[config.mk]
export PLATFORM = asap7
export DESIGN_NAME = alu_functional_unit_flat
export DESIGN_NICKNAME = d
export VERILOG_FILES = /design/src/rtl/alu_pkg.sv /design/src/rtl/alu_functional_unit_if.sv /design/src/rtl/alu_core.sv /design/src/rtl/alu_functional_unit.sv /design/src/flat_wrapper.sv
export SDC_FILE = /design/constraint.sdc
export NUM_CORES = 1
export LEC_CHECK = 0
export BUFFER_PORTS_ARGS = -buffer_cell BUFx2_ASAP7_75t_R
export CELL_PAD_IN_SITES_DETAIL_PLACEMENT = 0
export CELL_PAD_IN_SITES_GLOBAL_PLACEMENT = 1
export CORE_UTILIZATION = 40
export CORNER = TC
export CTS_BUF_LIST = BUFx8_ASAP7_75t_R
export CTS_CLUSTER_DIAMETER = 5
export DETAILED_ROUTE_END_ITERATION = 8
export HOLD_SLACK_MARGIN = 3.0
export PLACE_DENSITY_LB_ADDON = 0.15
export REMOVE_ABC_BUFFERS = 1
export SYNTH_ARGS = -nofsm -noshare
export SYNTH_HDL_FRONTEND = slang
export SYNTH_HIERARCHICAL = 1
export SYNTH_MINIMUM_KEEP_SIZE = 0
export SYNTH_SLANG_ARGS = --single-unit
[constraint.sdc]
# times in ps, capacitances in fF
create_clock -name clk_in -period 595 [get_ports clk_in]
set_input_delay 0 -clock clk_in [delete_from_list [all_inputs] [get_ports clk_in]]
set_output_delay 0 -clock clk_in [all_outputs]
set_load 2 [all_outputs]
[src/rtl/alu_pkg.sv]
// Shared definitions for ALU functional units.
//   XLEN       operand/result width
//   ROB_IDX_W  reorder-buffer index width
//   alu_func_e 4-bit ALU opcode encoding; codes above AluSra are illegal
//   cdb_pkt_t  one result as broadcast on the common data bus
package alu_pkg;

  localparam int unsigned XLEN      = 32;
  localparam int unsigned ROB_IDX_W = 3;

  typedef enum logic [3:0] {
    AluAdd  = 4'd0,
    AluSub  = 4'd1,
    AluAnd  = 4'd2,
    AluOr   = 4'd3,
    AluXor  = 4'd4,
    AluSlt  = 4'd5,
    AluSltu = 4'd6,
    AluSll  = 4'd7,
    AluSrl  = 4'd8,
    AluSra  = 4'd9
  } alu_func_e;

  typedef struct packed {
    logic [XLEN-1:0]      value;
    logic [ROB_IDX_W-1:0] rob_idx;
    logic                 exc;
  } cdb_pkt_t;

endpackage

[src/rtl/alu_functional_unit_if.sv]
// Issue and CDB signals of the ALU functional unit.
//   issue side : valid_in, opcode_in, rval1_in, rval2_in, rob_idx_in (to FU), fu_busy_out (from FU)
//   CDB side   : cdb_req_out, cdb_value_out, cdb_rob_idx_out, cdb_exc_out (from FU), cdb_grant_in (to FU)
//   slave  : the functional unit
//   master : the reservation station / CDB arbiter environment
interface alu_functional_unit_if;
  import alu_pkg::*;

  logic                 valid_in;
  logic [3:0]           opcode_in;
  logic [XLEN-1:0]      rval1_in;
  logic [XLEN-1:0]      rval2_in;
  logic [ROB_IDX_W-1:0] rob_idx_in;
  logic                 fu_busy_out;
  logic                 cdb_req_out;
  logic                 cdb_grant_in;
  logic [XLEN-1:0]      cdb_value_out;
  logic [ROB_IDX_W-1:0] cdb_rob_idx_out;
  logic                 cdb_exc_out;

  modport slave (
    input  valid_in, opcode_in, rval1_in, rval2_in, rob_idx_in, cdb_grant_in,
    output fu_busy_out, cdb_req_out, cdb_value_out, cdb_rob_idx_out, cdb_exc_out
  );

  modport master (
    output valid_in, opcode_in, rval1_in, rval2_in, rob_idx_in, cdb_grant_in,
    input  fu_busy_out, cdb_req_out, cdb_value_out, cdb_rob_idx_out, cdb_exc_out
  );

endinterface

[src/rtl/alu_core.sv]
// Purely combinational integer ALU datapath.
//   opcode_i  alu_func_e encoding (10..15 illegal)
//   a_i, b_i  operands; shifts use b_i[4:0] only
//   value_o   result (0 for illegal opcodes)
//   exc_o     1 when the opcode is illegal
module alu_core
  import alu_pkg::*;
(
  input  logic [3:0]      opcode_i,
  input  logic [XLEN-1:0] a_i,
  input  logic [XLEN-1:0] b_i,
  output logic [XLEN-1:0] value_o,
  output logic            exc_o
);

  logic [4:0] shamt;
  assign shamt = b_i[4:0];

  always_comb begin
    value_o = '0;
    exc_o   = 1'b0;
    case (opcode_i)
      AluAdd:  value_o = a_i + b_i;
      AluSub:  value_o = a_i - b_i;
      AluAnd:  value_o = a_i & b_i;
      AluOr:   value_o = a_i | b_i;
      AluXor:  value_o = a_i ^ b_i;
      AluSlt:  value_o = {{(XLEN-1){1'b0}}, $signed(a_i) < $signed(b_i)};
      AluSltu: value_o = {{(XLEN-1){1'b0}}, a_i < b_i};
      AluSll:  value_o = a_i << shamt;
      AluSrl:  value_o = a_i >> shamt;
      AluSra:  value_o = $unsigned($signed(a_i) >>> shamt);
      default: exc_o   = 1'b1;
    endcase
  end

endmodule

[src/rtl/alu_functional_unit.sv]
// Integer ALU execution unit sitting between the reservation station and the CDB.
//   clk_in    clock, all state on rising edge
//   rst_n_in  asynchronous active-low reset
//   flush_in  synchronous squash of the EX stage and the result queue
//   fu_if     issue inputs / busy backpressure and CDB req/grant broadcast (slave modport)
// One op is latched into EX per accepted issue; the following edge computes its result
// and pushes it into a small FIFO whose head is offered on the CDB until granted.
module alu_functional_unit
  import alu_pkg::*;
#(
  parameter int unsigned ResultDepth = 2
) (
  input  logic                  clk_in,
  input  logic                  rst_n_in,
  input  logic                  flush_in,
  alu_functional_unit_if.slave  fu_if
);

  localparam int unsigned PtrW = $clog2(ResultDepth);
  localparam int unsigned CntW = $clog2(ResultDepth + 1);
  localparam int unsigned OccW = CntW + 1;
  localparam logic [PtrW-1:0] LastPtr  = PtrW'(ResultDepth - 1);
  localparam logic [CntW-1:0] FullCnt  = CntW'(ResultDepth);
  localparam logic [OccW-1:0] DepthOcc = OccW'(ResultDepth);

  // EX stage
  logic                 ex_valid_q, ex_valid_d;
  logic [3:0]           ex_op_q, ex_op_d;
  logic [XLEN-1:0]      ex_a_q, ex_a_d;
  logic [XLEN-1:0]      ex_b_q, ex_b_d;
  logic [ROB_IDX_W-1:0] ex_rob_q, ex_rob_d;

  // Result queue
  cdb_pkt_t             mem_q [ResultDepth];
  cdb_pkt_t             mem_d [ResultDepth];
  logic [PtrW-1:0]      head_q, head_d;
  logic [PtrW-1:0]      tail_q, tail_d;
  logic [CntW-1:0]      count_q, count_d;

  logic [XLEN-1:0]      wb_value;
  logic                 wb_exc;
  cdb_pkt_t             wb_pkt;
  cdb_pkt_t             head_pkt;
  logic [OccW-1:0]      occ;
  logic                 busy;
  logic                 accept;
  logic                 push;
  logic                 pop;

  function automatic logic [PtrW-1:0] ptr_inc(input logic [PtrW-1:0] p);
    return (p == LastPtr) ? '0 : p + PtrW'(1);
  endfunction

  alu_core u_alu_core (
    .opcode_i (ex_op_q),
    .a_i      (ex_a_q),
    .b_i      (ex_b_q),
    .value_o  (wb_value),
    .exc_o    (wb_exc)
  );

  assign wb_pkt = '{value: wb_value, rob_idx: ex_rob_q, exc: wb_exc};

  // Busy counts the EX op as already occupying a slot and ignores a same-cycle pop,
  // so it is purely registered and an accepted op always finds room in the queue.
  assign occ  = {1'b0, count_q} + {{CntW{1'b0}}, ex_valid_q};
  assign busy = (occ >= DepthOcc);

  always_comb begin
    accept = fu_if.valid_in && !busy;
    push   = ex_valid_q && !flush_in;
    pop    = (count_q != '0) && fu_if.cdb_grant_in && !flush_in;

    ex_valid_d = ex_valid_q;
    ex_op_d    = ex_op_q;
    ex_a_d     = ex_a_q;
    ex_b_d     = ex_b_q;
    ex_rob_d   = ex_rob_q;
    mem_d      = mem_q;
    head_d     = head_q;
    tail_d     = tail_q;
    count_d    = count_q;

    if (flush_in) begin
      ex_valid_d = 1'b0;
      head_d     = '0;
      tail_d     = '0;
      count_d    = '0;
    end else begin
      ex_valid_d = accept;
      if (accept) begin
        ex_op_d  = fu_if.opcode_in;
        ex_a_d   = fu_if.rval1_in;
        ex_b_d   = fu_if.rval2_in;
        ex_rob_d = fu_if.rob_idx_in;
      end
      if (push) begin
        mem_d[tail_q] = wb_pkt;
        tail_d        = ptr_inc(tail_q);
      end
      if (pop) begin
        head_d = ptr_inc(head_q);
      end
      if (push && !pop && (count_q != FullCnt)) begin
        count_d = count_q + CntW'(1);
      end else if (pop && !push) begin
        count_d = count_q - CntW'(1);
      end
    end
  end

  always_ff @(posedge clk_in or negedge rst_n_in) begin
    if (!rst_n_in) begin
      ex_valid_q <= 1'b0;
      ex_op_q    <= '0;
      ex_a_q     <= '0;
      ex_b_q     <= '0;
      ex_rob_q   <= '0;
      head_q     <= '0;
      tail_q     <= '0;
      count_q    <= '0;
      for (int i = 0; i < int'(ResultDepth); i++) begin
        mem_q[i] <= '0;
      end
    end else begin
      ex_valid_q <= ex_valid_d;
      ex_op_q    <= ex_op_d;
      ex_a_q     <= ex_a_d;
      ex_b_q     <= ex_b_d;
      ex_rob_q   <= ex_rob_d;
      head_q     <= head_d;
      tail_q     <= tail_d;
      count_q    <= count_d;
      mem_q      <= mem_d;
    end
  end

  // Outputs read registers only; an empty queue presents all zeros.
  always_comb begin
    head_pkt              = mem_q[head_q];
    fu_if.fu_busy_out     = busy;
    fu_if.cdb_req_out     = (count_q != '0);
    fu_if.cdb_value_out   = '0;
    fu_if.cdb_rob_idx_out = '0;
    fu_if.cdb_exc_out     = 1'b0;
    if (count_q != '0) begin
      fu_if.cdb_value_out   = head_pkt.value;
      fu_if.cdb_rob_idx_out = head_pkt.rob_idx;
      fu_if.cdb_exc_out     = head_pkt.exc;
    end
  end

endmodule

[src/flat_wrapper.sv]
// flat-port wrapper written by rule: the top's interface ports become plain ports
module alu_functional_unit_flat import alu_pkg::*;
#(
  parameter int unsigned ResultDepth = 2
)
  (clk_in, rst_n_in, flush_in, fu_if_valid_in, fu_if_opcode_in, fu_if_rval1_in, fu_if_rval2_in, fu_if_rob_idx_in, fu_if_cdb_grant_in, fu_if_fu_busy_out, fu_if_cdb_req_out, fu_if_cdb_value_out, fu_if_cdb_rob_idx_out, fu_if_cdb_exc_out);
  alu_functional_unit_if fu_if_i ();
  input  logic clk_in;
  input  logic rst_n_in;
  input  logic flush_in;
  input wire logic [$bits(fu_if_i.valid_in)-1:0] fu_if_valid_in;
  input wire logic [$bits(fu_if_i.opcode_in)-1:0] fu_if_opcode_in;
  input wire logic [$bits(fu_if_i.rval1_in)-1:0] fu_if_rval1_in;
  input wire logic [$bits(fu_if_i.rval2_in)-1:0] fu_if_rval2_in;
  input wire logic [$bits(fu_if_i.rob_idx_in)-1:0] fu_if_rob_idx_in;
  input wire logic [$bits(fu_if_i.cdb_grant_in)-1:0] fu_if_cdb_grant_in;
  output wire logic [$bits(fu_if_i.fu_busy_out)-1:0] fu_if_fu_busy_out;
  output wire logic [$bits(fu_if_i.cdb_req_out)-1:0] fu_if_cdb_req_out;
  output wire logic [$bits(fu_if_i.cdb_value_out)-1:0] fu_if_cdb_value_out;
  output wire logic [$bits(fu_if_i.cdb_rob_idx_out)-1:0] fu_if_cdb_rob_idx_out;
  output wire logic [$bits(fu_if_i.cdb_exc_out)-1:0] fu_if_cdb_exc_out;
  assign fu_if_i.valid_in = fu_if_valid_in;
  assign fu_if_i.opcode_in = fu_if_opcode_in;
  assign fu_if_i.rval1_in = fu_if_rval1_in;
  assign fu_if_i.rval2_in = fu_if_rval2_in;
  assign fu_if_i.rob_idx_in = fu_if_rob_idx_in;
  assign fu_if_i.cdb_grant_in = fu_if_cdb_grant_in;
  assign fu_if_fu_busy_out = fu_if_i.fu_busy_out;
  assign fu_if_cdb_req_out = fu_if_i.cdb_req_out;
  assign fu_if_cdb_value_out = fu_if_i.cdb_value_out;
  assign fu_if_cdb_rob_idx_out = fu_if_i.cdb_rob_idx_out;
  assign fu_if_cdb_exc_out = fu_if_i.cdb_exc_out;
  alu_functional_unit #(.ResultDepth(ResultDepth)) u_core (.clk_in(clk_in), .rst_n_in(rst_n_in), .flush_in(flush_in), .fu_if(fu_if_i));
endmodule
[asap7_excerpts/config.mk]
# Excerpt of asap7/config.mk
# A value set with ?= is a default, which the design's own settings replace.
export DONT_USE_CELLS          = *x1p*_ASAP7* *xp*_ASAP7*
export DONT_USE_CELLS          += SDF* ICG*
export MIN_ROUTING_LAYER       ?= M2
export MIN_CLK_ROUTING_LAYER   ?= M4
export MAX_ROUTING_LAYER       ?= M7
[asap7_excerpts/tech.lef]
# Excerpt of asap7/lef/asap7_tech_1x_201209.lef
LAYER M2
  TYPE ROUTING ;
  DIRECTION HORIZONTAL ;
  WIDTH 0.018 ;
  PITCH 0.045 0.036 ;
END M2
LAYER M3
  TYPE ROUTING ;
  DIRECTION VERTICAL ;
  PITCH 0.036 ;
  WIDTH 0.018 ;
END M3
LAYER M4
  TYPE ROUTING ;
  DIRECTION HORIZONTAL ;
  PITCH 0.048 ;
  WIDTH 0.024 ;
END M4
LAYER M5
  TYPE ROUTING ;
  DIRECTION VERTICAL ;
  PITCH 0.048 ;
  WIDTH 0.024 ;
END M5
LAYER M6
  TYPE ROUTING ;
  DIRECTION HORIZONTAL ;
  PITCH 0.064 ;
  WIDTH 0.032 ;
END M6
LAYER M7
  TYPE ROUTING ;
  DIRECTION VERTICAL ;
  PITCH 0.064 ;
  WIDTH 0.032 ;
  TYPE ROUTING ;
  DIRECTION VERTICAL ;
END M7
# Excerpt of asap7/lef/asap7sc7p5t_28_R_1x_220121a.lef
SITE asap7sc7p5t
  CLASS CORE ;
  SIZE 0.054 BY 0.270 ;
END asap7sc7p5t
[asap7_excerpts/setRC.tcl]
# Excerpt of asap7/setRC.tcl
# Resistance in kohm and capacitance in fF, per um of wire. Final timing uses extracted values instead.
set_layer_rc -layer M2 -resistance 4.62311E-02 -capacitance 1.84542E-01
set_layer_rc -layer M3 -resistance 3.63251E-02 -capacitance 1.53955E-01
set_layer_rc -layer M4 -resistance 2.03083E-02 -capacitance 1.89434E-01
set_layer_rc -layer M5 -resistance 1.93005E-02 -capacitance 1.71593E-01
set_layer_rc -layer M6 -resistance 1.18619E-02 -capacitance 1.76146E-01
set_layer_rc -layer M7 -resistance 1.25311E-02 -capacitance 1.47030E-01
set_wire_rc -signal -resistance 3.23151E-02 -capacitance 1.73323E-01
set_wire_rc -clock -resistance 5.13971E-02 -capacitance 1.44549E-01
[asap7_excerpts/cells.lib]
/* An excerpt, not the whole library; the values are those that the flow read. It holds, for a
   selection of cell families, the type with the most instances after synthesis of run 1. Some cells
   of the worst setup path after layout of run 1 are included. Some of that path's arcs have their
   delay table, with only the index points near the path's slews and loads. Where several tables fit
   an arc's edges, the slowest sets its delay; tables that set no delay on this path are left out.
   Further tables are examples, with their first few index points only. All files have the units and
   conditions of the first. Other cells, attributes and tables are omitted. */
/* asap7/lib/NLDM/asap7sc7p5t_AO_RVT_TT_nldm_211120.lib.gz */
library (asap7sc7p5t_AO_RVT_TT_nldm_211120) {
  delay_model : table_lookup;
  capacitive_load_unit (1,ff);
  leakage_power_unit : "1pW";
  time_unit : "1ps";
  voltage_unit : "1V";
  nom_temperature : 25;
  nom_voltage : 0.7;
  operating_conditions (PVT_0P7V_25C) {
    process : 1;
    temperature : 25;
    voltage : 0.7;
  }
  lu_table_template (delay_template_7x7_x1) {
    variable_1 : input_net_transition;
    variable_2 : total_output_net_capacitance;
  }
  power_lut_template (power_template_7x7_x1) {
    variable_1 : input_transition_time;
    variable_2 : total_output_net_capacitance;
  }
  cell (AO21x1_ASAP7_75t_R) {
    area : 0.08748;
    leakage_power () {
      value : 121.333;
    }
    pin (Y) {
      direction : output;
      function : "(A1 * A2) + (B)";
      max_capacitance : 46.08;
      timing () {
        related_pin : "B";
        timing_sense : positive_unate;
        timing_type : combinational;
        when : "(!A1 * A2)";
        cell_rise (delay_template_7x7_x1) {
          index_1 ("10, 20, 40");
          index_2 ("0.72, 1.44");
          values ( \
            "15.5146, 18.6053", \
            "18.483, 21.5831", \
            "22.6296, 25.7789" \
          );
        }
      }
      internal_power () {
        related_pin : "B";
        when : "(!A1 * !A2)";
        rise_power (power_template_7x7_x1) {
          index_1 ("5, 10");
          index_2 ("0.72, 1.44");
          values ( \
            "0.101072, 0.105126", \
            "0.096912, 0.100737" \
          );
        }
      }
    }
    pin (A1) {
      direction : input;
      capacitance : 0.556025;
    }
    pin (A2) {
      direction : input;
      capacitance : 0.57002;
    }
    pin (B) {
      direction : input;
      capacitance : 0.570737;
    }
  }
}
/* asap7/lib/NLDM/asap7sc7p5t_INVBUF_RVT_TT_nldm_220122.lib.gz */
library (asap7sc7p5t_INVBUF_RVT_TT_nldm_211120) {
  lu_table_template (delay_template_7x7_x1) {
    variable_1 : input_net_transition;
    variable_2 : total_output_net_capacitance;
  }
  cell (BUFx2_ASAP7_75t_R) {
    area : 0.0729;
    leakage_power () {
      value : 136.426;
    }
    pin (Y) {
      direction : output;
      function : "A";
      max_capacitance : 92.16;
    }
    pin (A) {
      direction : input;
      capacitance : 0.534279;
    }
  }
  cell (INVx1_ASAP7_75t_R) {
    area : 0.04374;
    leakage_power () {
      value : 51.1588;
    }
    pin (Y) {
      direction : output;
      function : "!A";
      max_capacitance : 46.08;
    }
    pin (A) {
      direction : input;
      capacitance : 0.619928;
    }
  }
  cell (INVx3_ASAP7_75t_R) {
    area : 0.0729;
    pin (Y) {
      direction : output;
      function : "!A";
      max_capacitance : 92.16;
      timing () {
        related_pin : "A";
        timing_sense : negative_unate;
        timing_type : combinational;
        cell_rise (delay_template_7x7_x1) {
          index_1 ("20, 40");
          index_2 ("2.88, 5.76");
          values ( \
            "12.6132, 17.0909", \
            "17.0825, 23.2044" \
          );
        }
      }
    }
    pin (A) {
      direction : input;
      capacitance : 1.76686;
    }
  }
}
/* asap7/lib/NLDM/asap7sc7p5t_OA_RVT_TT_nldm_211120.lib.gz */
library (asap7sc7p5t_OA_RVT_TT_nldm_211120) {
  lu_table_template (delay_template_7x7_x1) {
    variable_1 : input_net_transition;
    variable_2 : total_output_net_capacitance;
  }
  power_lut_template (power_template_7x7_x1) {
    variable_1 : input_transition_time;
    variable_2 : total_output_net_capacitance;
  }
  cell (OA211x2_ASAP7_75t_R) {
    area : 0.11664;
    leakage_power () {
      value : 158.446;
    }
    pin (Y) {
      direction : output;
      function : "(A1 * B * C) + (A2 * B * C)";
      max_capacitance : 92.16;
      timing () {
        related_pin : "B";
        timing_sense : positive_unate;
        timing_type : combinational;
        when : "(A1 * A2 * C)";
        cell_fall (delay_template_7x7_x1) {
          index_1 ("40, 80");
          index_2 ("1.44, 2.88");
          values ( \
            "47.7278, 51.6978", \
            "61.6576, 65.7377" \
          );
        }
      }
      internal_power () {
        related_pin : "C";
        when : "(!A1 * A2 * B)";
        rise_power (power_template_7x7_x1) {
          index_1 ("5, 10");
          index_2 ("1.44, 2.88");
          values ( \
            "0.182451, 0.188444", \
            "0.18054, 0.186668" \
          );
        }
      }
    }
    pin (A1) {
      direction : input;
      capacitance : 0.488092;
    }
    pin (A2) {
      direction : input;
      capacitance : 0.516908;
    }
    pin (B) {
      direction : input;
      capacitance : 0.393812;
    }
    pin (C) {
      direction : input;
      capacitance : 0.404454;
    }
  }
}
/* asap7/lib/NLDM/asap7sc7p5t_SEQ_RVT_TT_nldm_220123.lib */
library (asap7sc7p5t_SEQ_RVT_TT_nldm_220123) {
  lu_table_template (delay_template_7x7) {
    variable_1 : input_net_transition;
    variable_2 : total_output_net_capacitance;
  }
  cell (DFFASRHQNx1_ASAP7_75t_R) {
    area : 0.37908;
    pin (QN) {
      direction : output;
      function : "IQN";
      max_capacitance : 46.08;
      timing () {
        related_pin : "CLK";
        timing_sense : non_unate;
        timing_type : rising_edge;
        cell_fall (delay_template_7x7) {
          index_1 ("10, 20");
          index_2 ("1.44, 2.88");
          values ( \
            "59.8579, 68.9454", \
            "63.2169, 72.3062" \
          );
        }
      }
    }
    pin (CLK) {
      direction : input;
      capacitance : 0.462899;
    }
    pin (D) {
      direction : input;
      capacitance : 0.561679;
    }
    pin (RESETN) {
      direction : input;
      capacitance : 0.73979;
    }
    pin (SETN) {
      direction : input;
      capacitance : 1.07945;
    }
    ff (IQN,IQNN) {
      clear : "!SETN";
      clocked_on : "CLK";
      next_state : "!D";
      preset : "!RESETN";
    }
  }
}
/* asap7/lib/NLDM/asap7sc7p5t_SIMPLE_RVT_TT_nldm_211120.lib.gz */
library (asap7sc7p5t_SIMPLE_RVT_TT_nldm_211120) {
  lu_table_template (delay_template_7x7_x1) {
    variable_1 : input_net_transition;
    variable_2 : total_output_net_capacitance;
  }
  cell (NAND2x1_ASAP7_75t_R) {
    area : 0.08748;
    leakage_power () {
      value : 91.2355;
    }
    pin (Y) {
      direction : output;
      function : "(!A) + (!B)";
      max_capacitance : 46.08;
      timing () {
        related_pin : "A";
        timing_sense : negative_unate;
        timing_type : combinational;
        cell_rise (delay_template_7x7_x1) {
          index_1 ("20, 40, 80");
          index_2 ("0.72, 1.44");
          values ( \
            "15.7507, 18.7545", \
            "21.3315, 25.3203", \
            "29.1912, 34.8475" \
          );
        }
      }
    }
    pin (A) {
      direction : input;
      capacitance : 0.990183;
    }
    pin (B) {
      direction : input;
      capacitance : 0.990331;
    }
  }
  cell (OR3x1_ASAP7_75t_R) {
    area : 0.08748;
    pin (Y) {
      direction : output;
      function : "(A) + (B) + (C)";
      max_capacitance : 46.08;
      timing () {
        related_pin : "B";
        timing_sense : positive_unate;
        timing_type : combinational;
        cell_fall (delay_template_7x7_x1) {
          index_1 ("20, 40");
          index_2 ("0.72, 1.44");
          values ( \
            "30.9661, 34.5532", \
            "35.4464, 39.0772" \
          );
        }
      }
    }
    pin (A) {
      direction : input;
      capacitance : 0.591509;
    }
    pin (B) {
      direction : input;
      capacitance : 0.553062;
    }
    pin (C) {
      direction : input;
      capacitance : 0.553348;
    }
  }
}
### Cells and area after synthesis of run 1, for the excerpt's cell types

Cells by type:

| cell type | number | area of all instances (um^2) |
|---|---|---|
| AO21x1 | 261 | 22.832 |
| INVx1 | 235 | 10.279 |
| OA211x2 | 169 | 19.712 |
| BUFx2 | 169 | 12.320 |
| NAND2x1 | 165 | 14.434 |
| DFFASRHQNx1 | 148 | 56.104 |
| OR3x1 | 58 | 5.074 |
| other types (38) | 996 | 114.161 |
| all cells | 2201 | 254.917 |

### Worst setup path after layout of run 1, arc by arc

With extracted wires. A load is pins plus wire; the timer also models wire resistance, so a delay can differ from the table's value at that load.

| start of the path | value |
|---|---|
| path type | flip-flop to flip-flop |
| clock arrival at the launching flip-flop | 70.4 ps |

Arcs:

| cell type | timing arc | edges | wire delay to the input (ps) | slew at the input (ps) | load capacitance (fF) | arc delay (ps) | output arrival (ps) |
|---|---|---|---|---|---|---|---|
| DFFASRHQNx1 | CLK -> QN | rise -> fall | 0.0 | 19.1 | 1.83 | 65.3 | 135.7 |
| INVx3 | A -> Y | fall -> rise | 0.1 | 31.1 | 4.08 | 17.3 | 153.1 |
| BUFx24 | A -> Y | rise -> rise | 0.1 | 20.4 | 109.45 | 30.1 | 183.3 |
| NAND2x1 | B -> Y | rise -> fall | 76.5 | 241.1 | 2.90 | 43.1 | 303.0 |
| OA211x2 | B -> Y | fall -> fall | 0.4 | 61.2 | 2.16 | 57.1 | 360.4 |
| OR3x1 | B -> Y | fall -> fall | 0.2 | 23.1 | 0.90 | 32.6 | 393.2 |
| AND3x1 | B -> Y | fall -> fall | 0.1 | 15.9 | 0.63 | 18.0 | 411.3 |
| AO21x1 | B -> Y | fall -> fall | 0.0 | 9.3 | 0.74 | 21.9 | 433.2 |
| AO21x1 | A1 -> Y | fall -> fall | 0.1 | 12.9 | 3.13 | 31.1 | 464.4 |
| AO21x1 | A1 -> Y | fall -> fall | 0.3 | 27.7 | 2.04 | 31.7 | 496.3 |
| NAND2x1 | A -> Y | fall -> rise | 0.3 | 20.9 | 0.92 | 16.8 | 513.5 |
| AO221x1 | C -> Y | rise -> rise | 0.1 | 17.1 | 3.23 | 32.1 | 545.8 |
| AND3x1 | B -> Y | rise -> rise | 0.9 | 35.7 | 0.64 | 29.0 | 575.6 |
| AO21x1 | B -> Y | rise -> rise | 0.0 | 14.2 | 0.59 | 16.2 | 591.9 |

| at the end point | value |
|---|---|
| arrival time | 591.9 ps |
| required time | 647.5 ps |
| setup slack | 55.6 ps |

==> out/metrics.cfg, run 1 <==
[sta]
rsz0062_at_grt=false
period_minus_slack_ps=539.4
fin_skew_ps=6.634
setup_viol=0
clock.fmax_ghz=1.854
drv_slew=0
post-route-period-util=0.9065
finalHoldViolCount=0
worstMarginPinSlew_ps=242.6
slew_headroom=0.2417

[power]
swShare=0.4471
powerDensity_nw_per_um2=6667
clock_power_share=0.131
p_switching_uw=856.2
leakagePower_uw=0.2163
p_int_uw=1059
power_frac_comb=0.649
seq_power_share=0.220
vdd_drop_max_v=0.001791

[yosys]
synth_seq_cells=148
syn-cell-area_um2=254.9
synth-compound-area-share=0.3686
synth-main-ff-cell=DFFASRHQNx1
syn_area_per_cell_um2=0.1158
synth-xor-area-share=0.04724
synth_warnings=34
synth_comb_area_leader=compound AO/OA/AOI/OAI gates
synth.distinct_cells=45
yosys.area_share.simple=0.2315
ys_seq_area_frac=0.2201
synthCells=2201
ys_async_sr_fraction=1.000
synthAdderAreaFrac=0.03094

[worst_setup_path]
crit_fanout=142
worstRegToRegCells=13
max_stage_delay_ps=65
worstSetupStartpointType=flip-flop
worstPathArrival_ps=592
crit_path_end_kind=flip-flop
crit_buf_inv=2
slowest_stage=DFFASRHQNx1
r2r_slack_ps=56
crit_family=compound AO/OA/AOI/OAI gates
crit_required_ps=648
crit_top_cell=AO21x1
critPathKind=flip-flop to flip-flop
r2r_end=u_core/mem_q[58]
r2r_start=u_core/ex_b_q[0]
path_cells=INVx3 > BUFx24 > NAND2x1 > OA211x2 > OR3x1 > AND3x1 > AO21x1 > AO21x1 > AO21x1 > NAND2x1 > AO221x1 > AND3x1 > AO21x1

[routing]
wl_um=8303
drc=0
viasPerCell=8.299
firstDrtPassIters=5
via_count=23190
drt_iter0_drc=676
drt.antenna.violating_nets=0
post_drt_wl_per_cell_um=2.972

[finish]
fin_nets=2626
final_util=0.4536
layout-drive-gt1-share=0.4280
stdcell_count=2794
fill_cells=3537
seq_area_um2=56.10
syn2layout_area_growth_pct=12.68
multi_input_area_um2=172.9
diodes=0

[global_route]
grt_pass1_wl_um=11950
grt_remaining_overflow=0
track_usage=0.1322
grt_pass1_vias=19900
grt_max_degree=143

[cts]
cts_root_buffer=BUFx8
cts_hold_buf=223
h-tree-depth=4
clkTransAtPathRegs_ps=20
clockBufferDepth=2
cts_sinks=148
cts_setup_buffers=0
clock_latency_ps=73
cts_tree=done
cts_made_buffers=17

[floorplanning]
die_x_um=27.24
floorplan.die_area_um2=742.2
die_h_um=27.24
io_pins=114
core_um2=633.2
placementRows=93
start_util=0.4026

[placed_design]
gp_congestion=0.6542
port_buffers=113
dpl.cell_count=2539
hpwl_um=6109

[hold_path]
worstHoldPathType=primary input to asynchronous set/reset pin

[job]
cap_violations=0

[status]
outcome=completed

[final cells by class]
class	count	area share
inverter	237	0.03675
clock buffer	17	0.01035
sequential	148	0.1953
clock inverter	15	0.007969
tie	148	0.02254
timing repair buffer	377	0.1015
tap	233	0.02365
multi-input combinational	1619	0.6019
[how the worst max path moves through the flow]
stage	startpoint	end	slack [ps]	cells after the start
6_report	u_core/ex_b_q[0]	u_core/mem_q[58]	56	13
5_1_grt	u_core/ex_b_q[0]	u_core/mem_q[65]	64	13
4_1_cts	u_core/ex_a_q[0]	u_core/mem_q[60]	90	14
3_5_place_dp	u_core/ex_a_q[0]	u_core/mem_q[60]	95	14
3_3_place_gp	u_core/ex_a_q[0]	u_core/mem_q[60]	98	14
2_1_floorplan	u_core/ex_b_q[2]	u_core/mem_q[71]	-340	12
[worst reg2reg max path, stage by stage, from the launching register on]
cell         delay (ps)
DFFASRHQNx1          65
INVx3                17
BUFx24               30
NAND2x1             120
OA211x2              57
OR3x1                33
AND3x1               18
AO21x1               22
AO21x1               31
AO21x1               32
NAND2x1              17
AO221x1              32
AND3x1               30
AO21x1               16
[cell usage after synthesis, drive strengths merged, types with 32 or more instances]
| master | n | area (µm²) |
|---|---|---|
| OAI21 | 42 | 4.899 |
| NAND2 | 165 | 14.43 |
| MAJ | 57 | 7.480 |
| AND4 | 83 | 8.471 |
| AND2 | 127 | 11.11 |
| AO21 | 332 | 30.08 |
| AOI21 | 32 | 3.732 |
| AND3 | 103 | 9.010 |
| INV | 237 | 10.42 |
| NOR2 | 50 | 4.374 |
| OA211 | 169 | 19.71 |
| DFFASRHQN | 148 | 56.10 |
| AO221 | 47 | 6.853 |
| OA21 | 116 | 11.84 |
| OR3 | 58 | 5.074 |
| XNOR2 | 50 | 8.034 |
| BUF | 196 | 15.44 |
[cell usage in the layout, fill, tap and decap left out, types with 49 or more instances in the layout]
cell type / count
AND2x2: 127
XNOR2x2: 49
OR3x1: 58
TIEHIx1: 148
INVx1: 227
OA21x2: 116
AND3x1: 103
OA211x2: 169
NOR2x1: 50
AO21x2: 71
MAJx2: 57
NAND2x1: 165
DFFASRHQNx1: 148
BUFx2: 334
AO21x1: 261
AND4x1: 83
[metrics by stage]
step	total power, µW	hold slack, ps	setup WS [ps]	TNS [ps]	area [µm²]
after detailed placement	1631	30.21	95.31	0	265.6
after CTS	1906	3.422	89.94	0	287.2
after global placement	1629	29.39	98.10	0	265.6
after floorplan	1428	-21.16	-340.2	-17524	245.9
final	1915	0.1303	55.61	0	287.2
after global routing	1979	4.140	64.22	0	287.2
[per-layer routing]
layer,track usage,part of all wire,wire length (µm)
M7,0.001208,0.00096,8
M6,0.0001681,0.00024,2
M5,0.02875,0.026,218
M4,0.03968,0.11,941
M3,0.2599,0.47,3942
M2,0.3167,0.38,3190
[power by group through the flow]
stage	Combinational [µW]	Sequential (µW)	Clock [µW]
after floorplan	1000	426	0
after global placement	1200	428	0
after detailed placement	1200	429	0
after CTS	1230	422	256
after global routing	1290	427	266
final	1240	422	251
[cell families (layout without fill, tap and decap cells)]
logic type,count (synthesis),count (layout)
flops,148,148
fa+ha+maj,59,59
buf+inv,433,646
xor+xnor,75,75
simple gates,650,650
other cells,1,148
compound gates,835,835
[state kept, by name (all words and copies together), names as in the netlist]
register / count
u_core/mem_q: 72
u_core/ex_a_q: 32
u_core/ex_b_q: 32
u_core/ex_op_q: 4
u_core/ex_rob_q: 3
u_core/count_q: 2
u_core/ex_valid_q: 1
u_core/head_q: 1
u_core/tail_q: 1
(Power assumes the default switching activity.)
==> run 2, diff against run 1 <==
Settings changed: SYNTH_HIERARCHICAL 1 to not set, SYNTH_MINIMUM_KEEP_SIZE 0 to not set.
==> out/metrics.cfg, run 2 <==
[status]
outcome=completed

[placed_design]
place_area_um2=259.0  ; -2.5%
gp_congestion=0.6435  ; -1.6%
hpwl_um=5834  ; -4.5%
place_ws_ps=10.69  ; -84.63 ps
port_buffers=113  ; unchanged

[power]
leakagePower_uw=0.2240  ; +3.6%
vdd_drop_max_v=0.001904  ; +6.3%
powerDensity_nw_per_um2=6596  ; -1.1%

[finish]
fin_area_um2=282.6  ; -1.6%
layout-drive-gt1-share=0.5135  ; +0.08553
syn2layout_area_growth_pct=15.98
final_common_cell=BUFx2
fill_cells=3346  ; -5.4%
largest_registers=u_core.mem_q: 72 flops, u_core.ex_a_q: 32 flops, u_core.ex_b_q: 32 flops
diodes=0  ; unchanged
regMostFlops=u_core.mem_q
fin_nets=2586  ; -1.5%
largest_reg_flops=72  ; unchanged
final_cell_mix=363 x BUFx2, 204 x OA211x2, 203 x AO21x1, 191 x OA21x2, 164 x AND2x2

[sta]
worstMarginPinSlew_ps=252.7  ; +10.07 ps
clock.fmax_ghz=1.702  ; -8.2%
fin_skew_ps=14.82  ; +8.187 ps
finalHoldViolCount=0  ; unchanged
drv_slew=0  ; unchanged
post-route-period-util=0.9873  ; +0.08073
worst_slack_ps=7.578  ; -48.03 ps
period_minus_slack_ps=587.4  ; +48.03 ps
setup_viol=0  ; unchanged
slew_headroom=0.2103  ; -0.03147

[worst_setup_path]
crit_fanout=4  ; -97%
slowest_stage=DFFASRHQNx1
path_cells=XNOR2x2 > AND2x4 > AO32x1 > AO221x1 > AO32x1 > AO221x2 > MAJx2 > AND3x1 > NOR2x1 > FAx1 > OR5x1 > OA21x2 > OA21x2 > OA211x2 > OA211x2 > AOI21x1
worstSetupStartpointType=flip-flop
crit_start=u_core.ex_a_q[17]
worstRegToRegCells=16  ; +3
crit_required_ps=640  ; -8 ps
cp-endpoint=u_core.mem_q[40]
path_depth=16  ; +3
r2r_start=u_core.ex_a_q[17]
r2r_end=u_core.mem_q[40]
crit_path_end_kind=flip-flop
crit_family=compound AO/OA/AOI/OAI gates
r2r_slack_ps=8  ; -48 ps
worstPathArrival_ps=632  ; +40 ps
max_stage_delay_ps=67  ; +2 ps
critPathKind=flip-flop to flip-flop
crit_buf_inv=0  ; -2

[floorplanning]
core_um2=605.0  ; -4.5%
die_h_um=26.68  ; -2.1%
die_x_um=26.68  ; -2.1%
start_util=0.4027  ; about the same
placementRows=91  ; -2.2%
floorplan.die_area_um2=711.9  ; -4.1%
io_pins=114  ; unchanged

[yosys]
ys_seq_area_frac=0.2303  ; +0.01017
synth_warnings=1  ; -97%
ys_async_sr_fraction=1.000  ; unchanged
synth_area_leaders=DFFASRHQNx1 23%, OA211x2 9.8%, OA21x2 8.0%, AO21x1 7.3%, AND2x2 5.9%
syn-cell-area_um2=243.7  ; -4.4%
synth.distinct_cells=50  ; +11%
syn_area_per_cell_um2=0.1182  ; +2.1%
yosysTopAreaCellShare=0.2303  ; +0.01017
synth-main-ff-cell=DFFASRHQNx1
yosys.area.top_type=DFFASRHQNx1
synth_seq_cells=148  ; unchanged
synthCells=2061  ; -6.4%
yosys-top-cells-count=204 x AO21x1, 204 x OA211x2, 191 x OA21x2

[global_route]
grt_remaining_overflow=0  ; unchanged
grt_pass1_vias=19480  ; -2.1%
track_usage=0.1310  ; -0.001248
grt_max_degree=77  ; -46%
grt_pass1_wl_um=11400  ; -4.6%

[routing]
wl_m4_um=847  ; -10%
viasPerCell=8.300  ; about the same
wl_m3_um=3750  ; -4.9%
drt.antenna.violating_nets=0  ; unchanged
firstDrtPassIters=4  ; -1
m2Wirelength_um=2990  ; -6.3%
wl_um=7783  ; -6.3%
via_count=22430  ; -3.3%
drc=0  ; unchanged
drt_iter0_drc=544  ; -20%
post_drt_wl_per_cell_um=2.880  ; -3.1%

[cts]
clkTransAtPathRegs_ps=18  ; -2 ps
cts_tree=done
clockBufferDepth=2  ; unchanged
cts_root_buffer=BUFx8
h-tree-depth=4  ; unchanged
cts_made_buffers=17  ; unchanged
clock_latency_ps=80  ; +7 ps
cts_sinks=148  ; unchanged

[job]
cap_violations=0  ; unchanged

[hold_path]
worstHoldPathType=primary input to asynchronous set/reset pin

==> run 2: cell count changes in the layout (fill, tap and decap cells not counted), sizes merged, moves of 26 or more <==
cell / change
AO21: -127
AND3: -51
OA211: +35
AO221: -26
OR2: +88
OA21: +75
AND4: -66
OR3: +64
INV: -126
AND2: +38
MAJ: -34
BUF: +98
AO22: +34
==> run 2: final cells by class <==
class | count | area (µm²) | area share
Inverter | 111 | 4.957 | 0.01754
Sequential cell | 148 | 56.10 | 0.1985
Tap cell | 182 | 5.307 | 0.01878
Timing Repair Buffer | 473 | 36.74 | 0.1300
Multi-Input combinational cell | 1608 | 168.0 | 0.5946
Clock inverter | 13 | 1.648 | 0.005830
Tie cell | 148 | 6.474 | 0.02291
Clock buffer | 19 | 3.324 | 0.01176
==> run 2: worst min-delay path by stage <==
stage               depth (start not counted)                 to               start  slack (ps)
global placement                            1  u_core.ex_a_q[18]            rst_n_in          17
detailed placement                          1  u_core.ex_b_q[19]            rst_n_in          18
finish                                      5   u_core.mem_q[66]            rst_n_in           4
floorplan                                   0  u_core.count_q[0]            rst_n_in         -21
CTS                                         6  u_core.count_q[1]  fu_if_cdb_grant_in           5
global route                                6  u_core.ex_b_q[17]  fu_if_rval2_in[17]           3
==> run 2: stage by stage <==
| step | hold WS (ps) | setup TNS (ps) | utilization | instances | power, µW |
|---|---|---|---|---|---|
| CTS | 4.879 | 0 | 0.4663 | 2697 | 1853 |
| global placement | 17.11 | 0 | 0.4281 | 2416 | 1569 |
| global route | 3.223 | -0.1180 | 0.4671 | 2702 | 1929 |
| finish | 4.241 | 0 | 0.4671 | 2702 | 1864 |
| floorplan | -21.16 | -17363 | - | 2015 | 1349 |
| detailed placement | 17.70 | 0 | 0.4281 | 2416 | 1574 |
==> run 2: power breakdown <==
group          internal [µW]  switching [µW]  total (µW)
sequential               375            70.2         446
clock                    119             130         250
combinational            576             593        1170
==> run 2: worst min-delay path, cell delays in order <==
cell and delay, ps:
BUFx2 13, BUFx2 15, BUFx2 15, BUFx4 27
BUFx6f 42
==> run 2: logic make-up (layout without fill, tap and decap cells) <==
kind of cell,count (synthesis),in the layout,synth area share
DFF,148,148,0.2303
xor gates and xnor gates,40,40,0.02639
buffers and inverters,304,616,0.08024
adders and majority gates,26,26,0.01490
and+or+nand+nor,704,704,0.2586
other,1,148,0.0001795
AOI/OAI and AO/OA,838,838,0.3895
==> run 2: layer usage <==
metal | up-vias | GRT usage | part of all wire
M1 | 8186 | - | -
M2 | 12540 | 0.3154 | 0.38
M7 | - | 0.001497 | 0.0013
M6 | 2 | 0.0001759 | 0.00013
M3 | 1542 | 0.2610 | 0.48
M4 | 158 | 0.03573 | 0.11
M5 | 2 | 0.02581 | 0.023
==> run 2: what timing repair did <==
action,4_1_cts,5_1_grt
hold buffers,249,2
endpoints found under the hold margin,140,2
setup buffers,0,3
gates resized for setup,0,3
setup endpoints to repair,0,2
==> run 3, diff against run 2 <==
Settings changed: RECOVER_POWER set to 100.
Clock period 595 ps to 510 ps, I/O delays scaled along.
==> out/metrics.cfg, run 3 (synthesis results as in run 2) <==
[placed_design]
port_buffers=113  ; unchanged
gp_congestion=0.6702  ; +4.1%
place_ws_ps=-66.87  ; -77.56 ps
hpwl_um=5989  ; +2.7%

[floorplanning]
die_h_um=26.68  ; unchanged
io_pins=114  ; unchanged
core_um2=605.0  ; unchanged
placementRows=91  ; unchanged
floorplan.die_area_um2=711.9  ; unchanged
die_x_um=26.68  ; unchanged
start_util=0.4027  ; unchanged

[routing]
viasPerCell=8.111  ; -2.3%
via_count=22880  ; +2.0%
firstDrtPassIters=4  ; unchanged
post_drt_wl_per_cell_um=2.781  ; -3.5%
drt.antenna.violating_nets=0  ; unchanged
wl_um=7844  ; +0.78%
drt_iter0_drc=613  ; +13%
drc=0  ; unchanged

[global_route]
grtUsagem3=0.2565  ; -0.004480
grt_pass1_vias=19790  ; +1.6%
grt_max_degree=91  ; +18%
grt_pass1_wl_um=11430  ; +0.29%
track_usage=0.1311  ; about the same
grt.m4_usage=0.03687  ; +0.001145
grt-busiest-layer=M2
use_m2=0.3148  ; -0.0005466
grt_remaining_overflow=0  ; unchanged

[worst_setup_path]
crit_required_ps=559  ; -81 ps
crit_fanout=6  ; +2
worstSetupStartpointType=flip-flop
worstPathArrival_ps=615  ; -18 ps
crit_path_end_kind=flip-flop
critPathKind=flip-flop to flip-flop

[cts]
cts_tree=done
cts_made_buffers=17  ; unchanged
clock_latency_ps=71  ; -9 ps
cts_root_buffer=BUFx8
clockBufferDepth=2  ; unchanged
clkTransAtPathRegs_ps=21  ; +3 ps
h-tree-depth=4  ; unchanged
cts_sinks=148  ; unchanged

[finish]
layout-drive-gt1-share=0.5351  ; +0.02156
final_cell_mix=369 x BUFx2, 207 x BUFx3, 204 x OA211x2, 203 x AO21x1, 191 x OA21x2
final_common_cell=BUFx2
fin_nets=2706  ; +4.6%
largest_registers=u_core.mem_q: 72 flops, u_core.ex_a_q: 32 flops, u_core.ex_b_q: 32 flops
fill_cells=3448  ; +3.0%
diodes=0  ; unchanged
syn2layout_area_growth_pct=20.26
regMostFlops=u_core.mem_q
largest_reg_flops=72  ; unchanged

[sta]
worst_slack_ps=-55.55  ; -63.13 ps
clock.fmax_ghz=1.768  ; +3.9%
fin_skew_ps=5.401  ; -9.420 ps
setup_viol=59  ; +59
rsz0062_at_grt=true
worstMarginPinSlew_ps=435.5  ; +182.8 ps
drv_slew=133  ; +133
post-route-period-util=1.109  ; +0.1217
period_minus_slack_ps=565.6  ; -21.87 ps
slew_headroom=-0.3609  ; -0.5712
finalHoldViolCount=0  ; unchanged

[job]
cap_violations=0  ; unchanged

[status]
violations=max-slew violations, negative setup slack
outcome=complete, but fails checks

[power]
vdd_drop_max_v=0.001952  ; +2.6%
leakagePower_uw=0.2386  ; +6.5%
powerDensity_nw_per_um2=7722  ; +17%
finalPower_uw=2263  ; +21%

[hold_path]
worstHoldPathType=primary input to asynchronous set/reset pin

[run 3: cell count changes in the layout (fill, tap and decap cells not counted), sizes merged]
cell	before	now
INV	122	124
BUF	492	610
CKINVDC	2	1
[run 3: final timing paths]
kind	depth (start not counted)	slack (ps)	to	from
max	15	-56	u_core.mem_q[4]	u_core.ex_b_q[2]
min	5	12	u_core.ex_b_q[19]	rst_n_in
max reg2reg	15	-56	u_core.mem_q[4]	u_core.ex_b_q[2]
min reg2reg	1	57	u_core.mem_q[34]	u_core.mem_q[34]
max in group asynchronous	5	326	u_core.mem_q[36]	rst_n_in
min in group clk_in	6	14	u_core.count_q[1]	fu_if_cdb_grant_in
[run 3: critical path, cell delays in order, from the launching register on]
cell and delay, ps:
DFFASRHQNx1 76, OA222x2 40, OR3x1 41, AO211x2 38, AO21x2 38, AO221x1 43, MAJx2 31, AND3x1 18
NOR2x1 20, FAx1 23, OR5x1 43, OA21x2 19, OA21x2 17, OA211x2 34, OA211x2 42, AOI21x1 13
[run 3: final cells by class]
cell class                 instances  area [µm²]  share of cell area
clock inverter                    14       1.706            0.005821
tie                              148       6.474             0.02209
timing repair buffer             593       47.50              0.1621
sequential                       148       56.10              0.1915
clock buffer                      17       2.974             0.01015
tap                              182       5.307             0.01811
inverter                         111       4.928             0.01682
multi-input combinational       1608       168.0              0.5734
[run 3: per-layer routing]
metal  wire [µm]  up-vias
M7             2        -
M6             0        2
M5           236        2
M4           844      160
M3          3709     1514
M2          3051    12780
M1             -     8424
[run 3: stage by stage]
stage                     cell area (µm²)  setup TNS [ps]  hold WS (ps)  utilization  std cells
after floorplan                     235.4          -28583        -21.16            -       2015
after global placement              269.9          -206.9         12.01       0.4461       2536
after detailed placement            269.9          -223.3         11.88       0.4461       2536
after CTS                           293.0          -159.0         6.131       0.4843       2818
after global routing                293.0           -1636         7.972       0.4843       2821
final                               293.0          -736.1         11.92       0.4843       2821
[run 3: repair_timing]
action / in CTS / in global routing
setup buffers: 2 / 3
hold endpoints to repair: 159 / 0
gates resized for setup: 4 / 1
hold buffers: 249 / 0
setup endpoints to repair: 4 / 4
pin swaps: 10 / 12
[run 3: report_power, final]
part | switching [µW] | total [µW] | internal, µW
clock | 164 | 294 | 130
combinational | 717 | 1460 | 738
sequential | 75.4 | 514 | 438
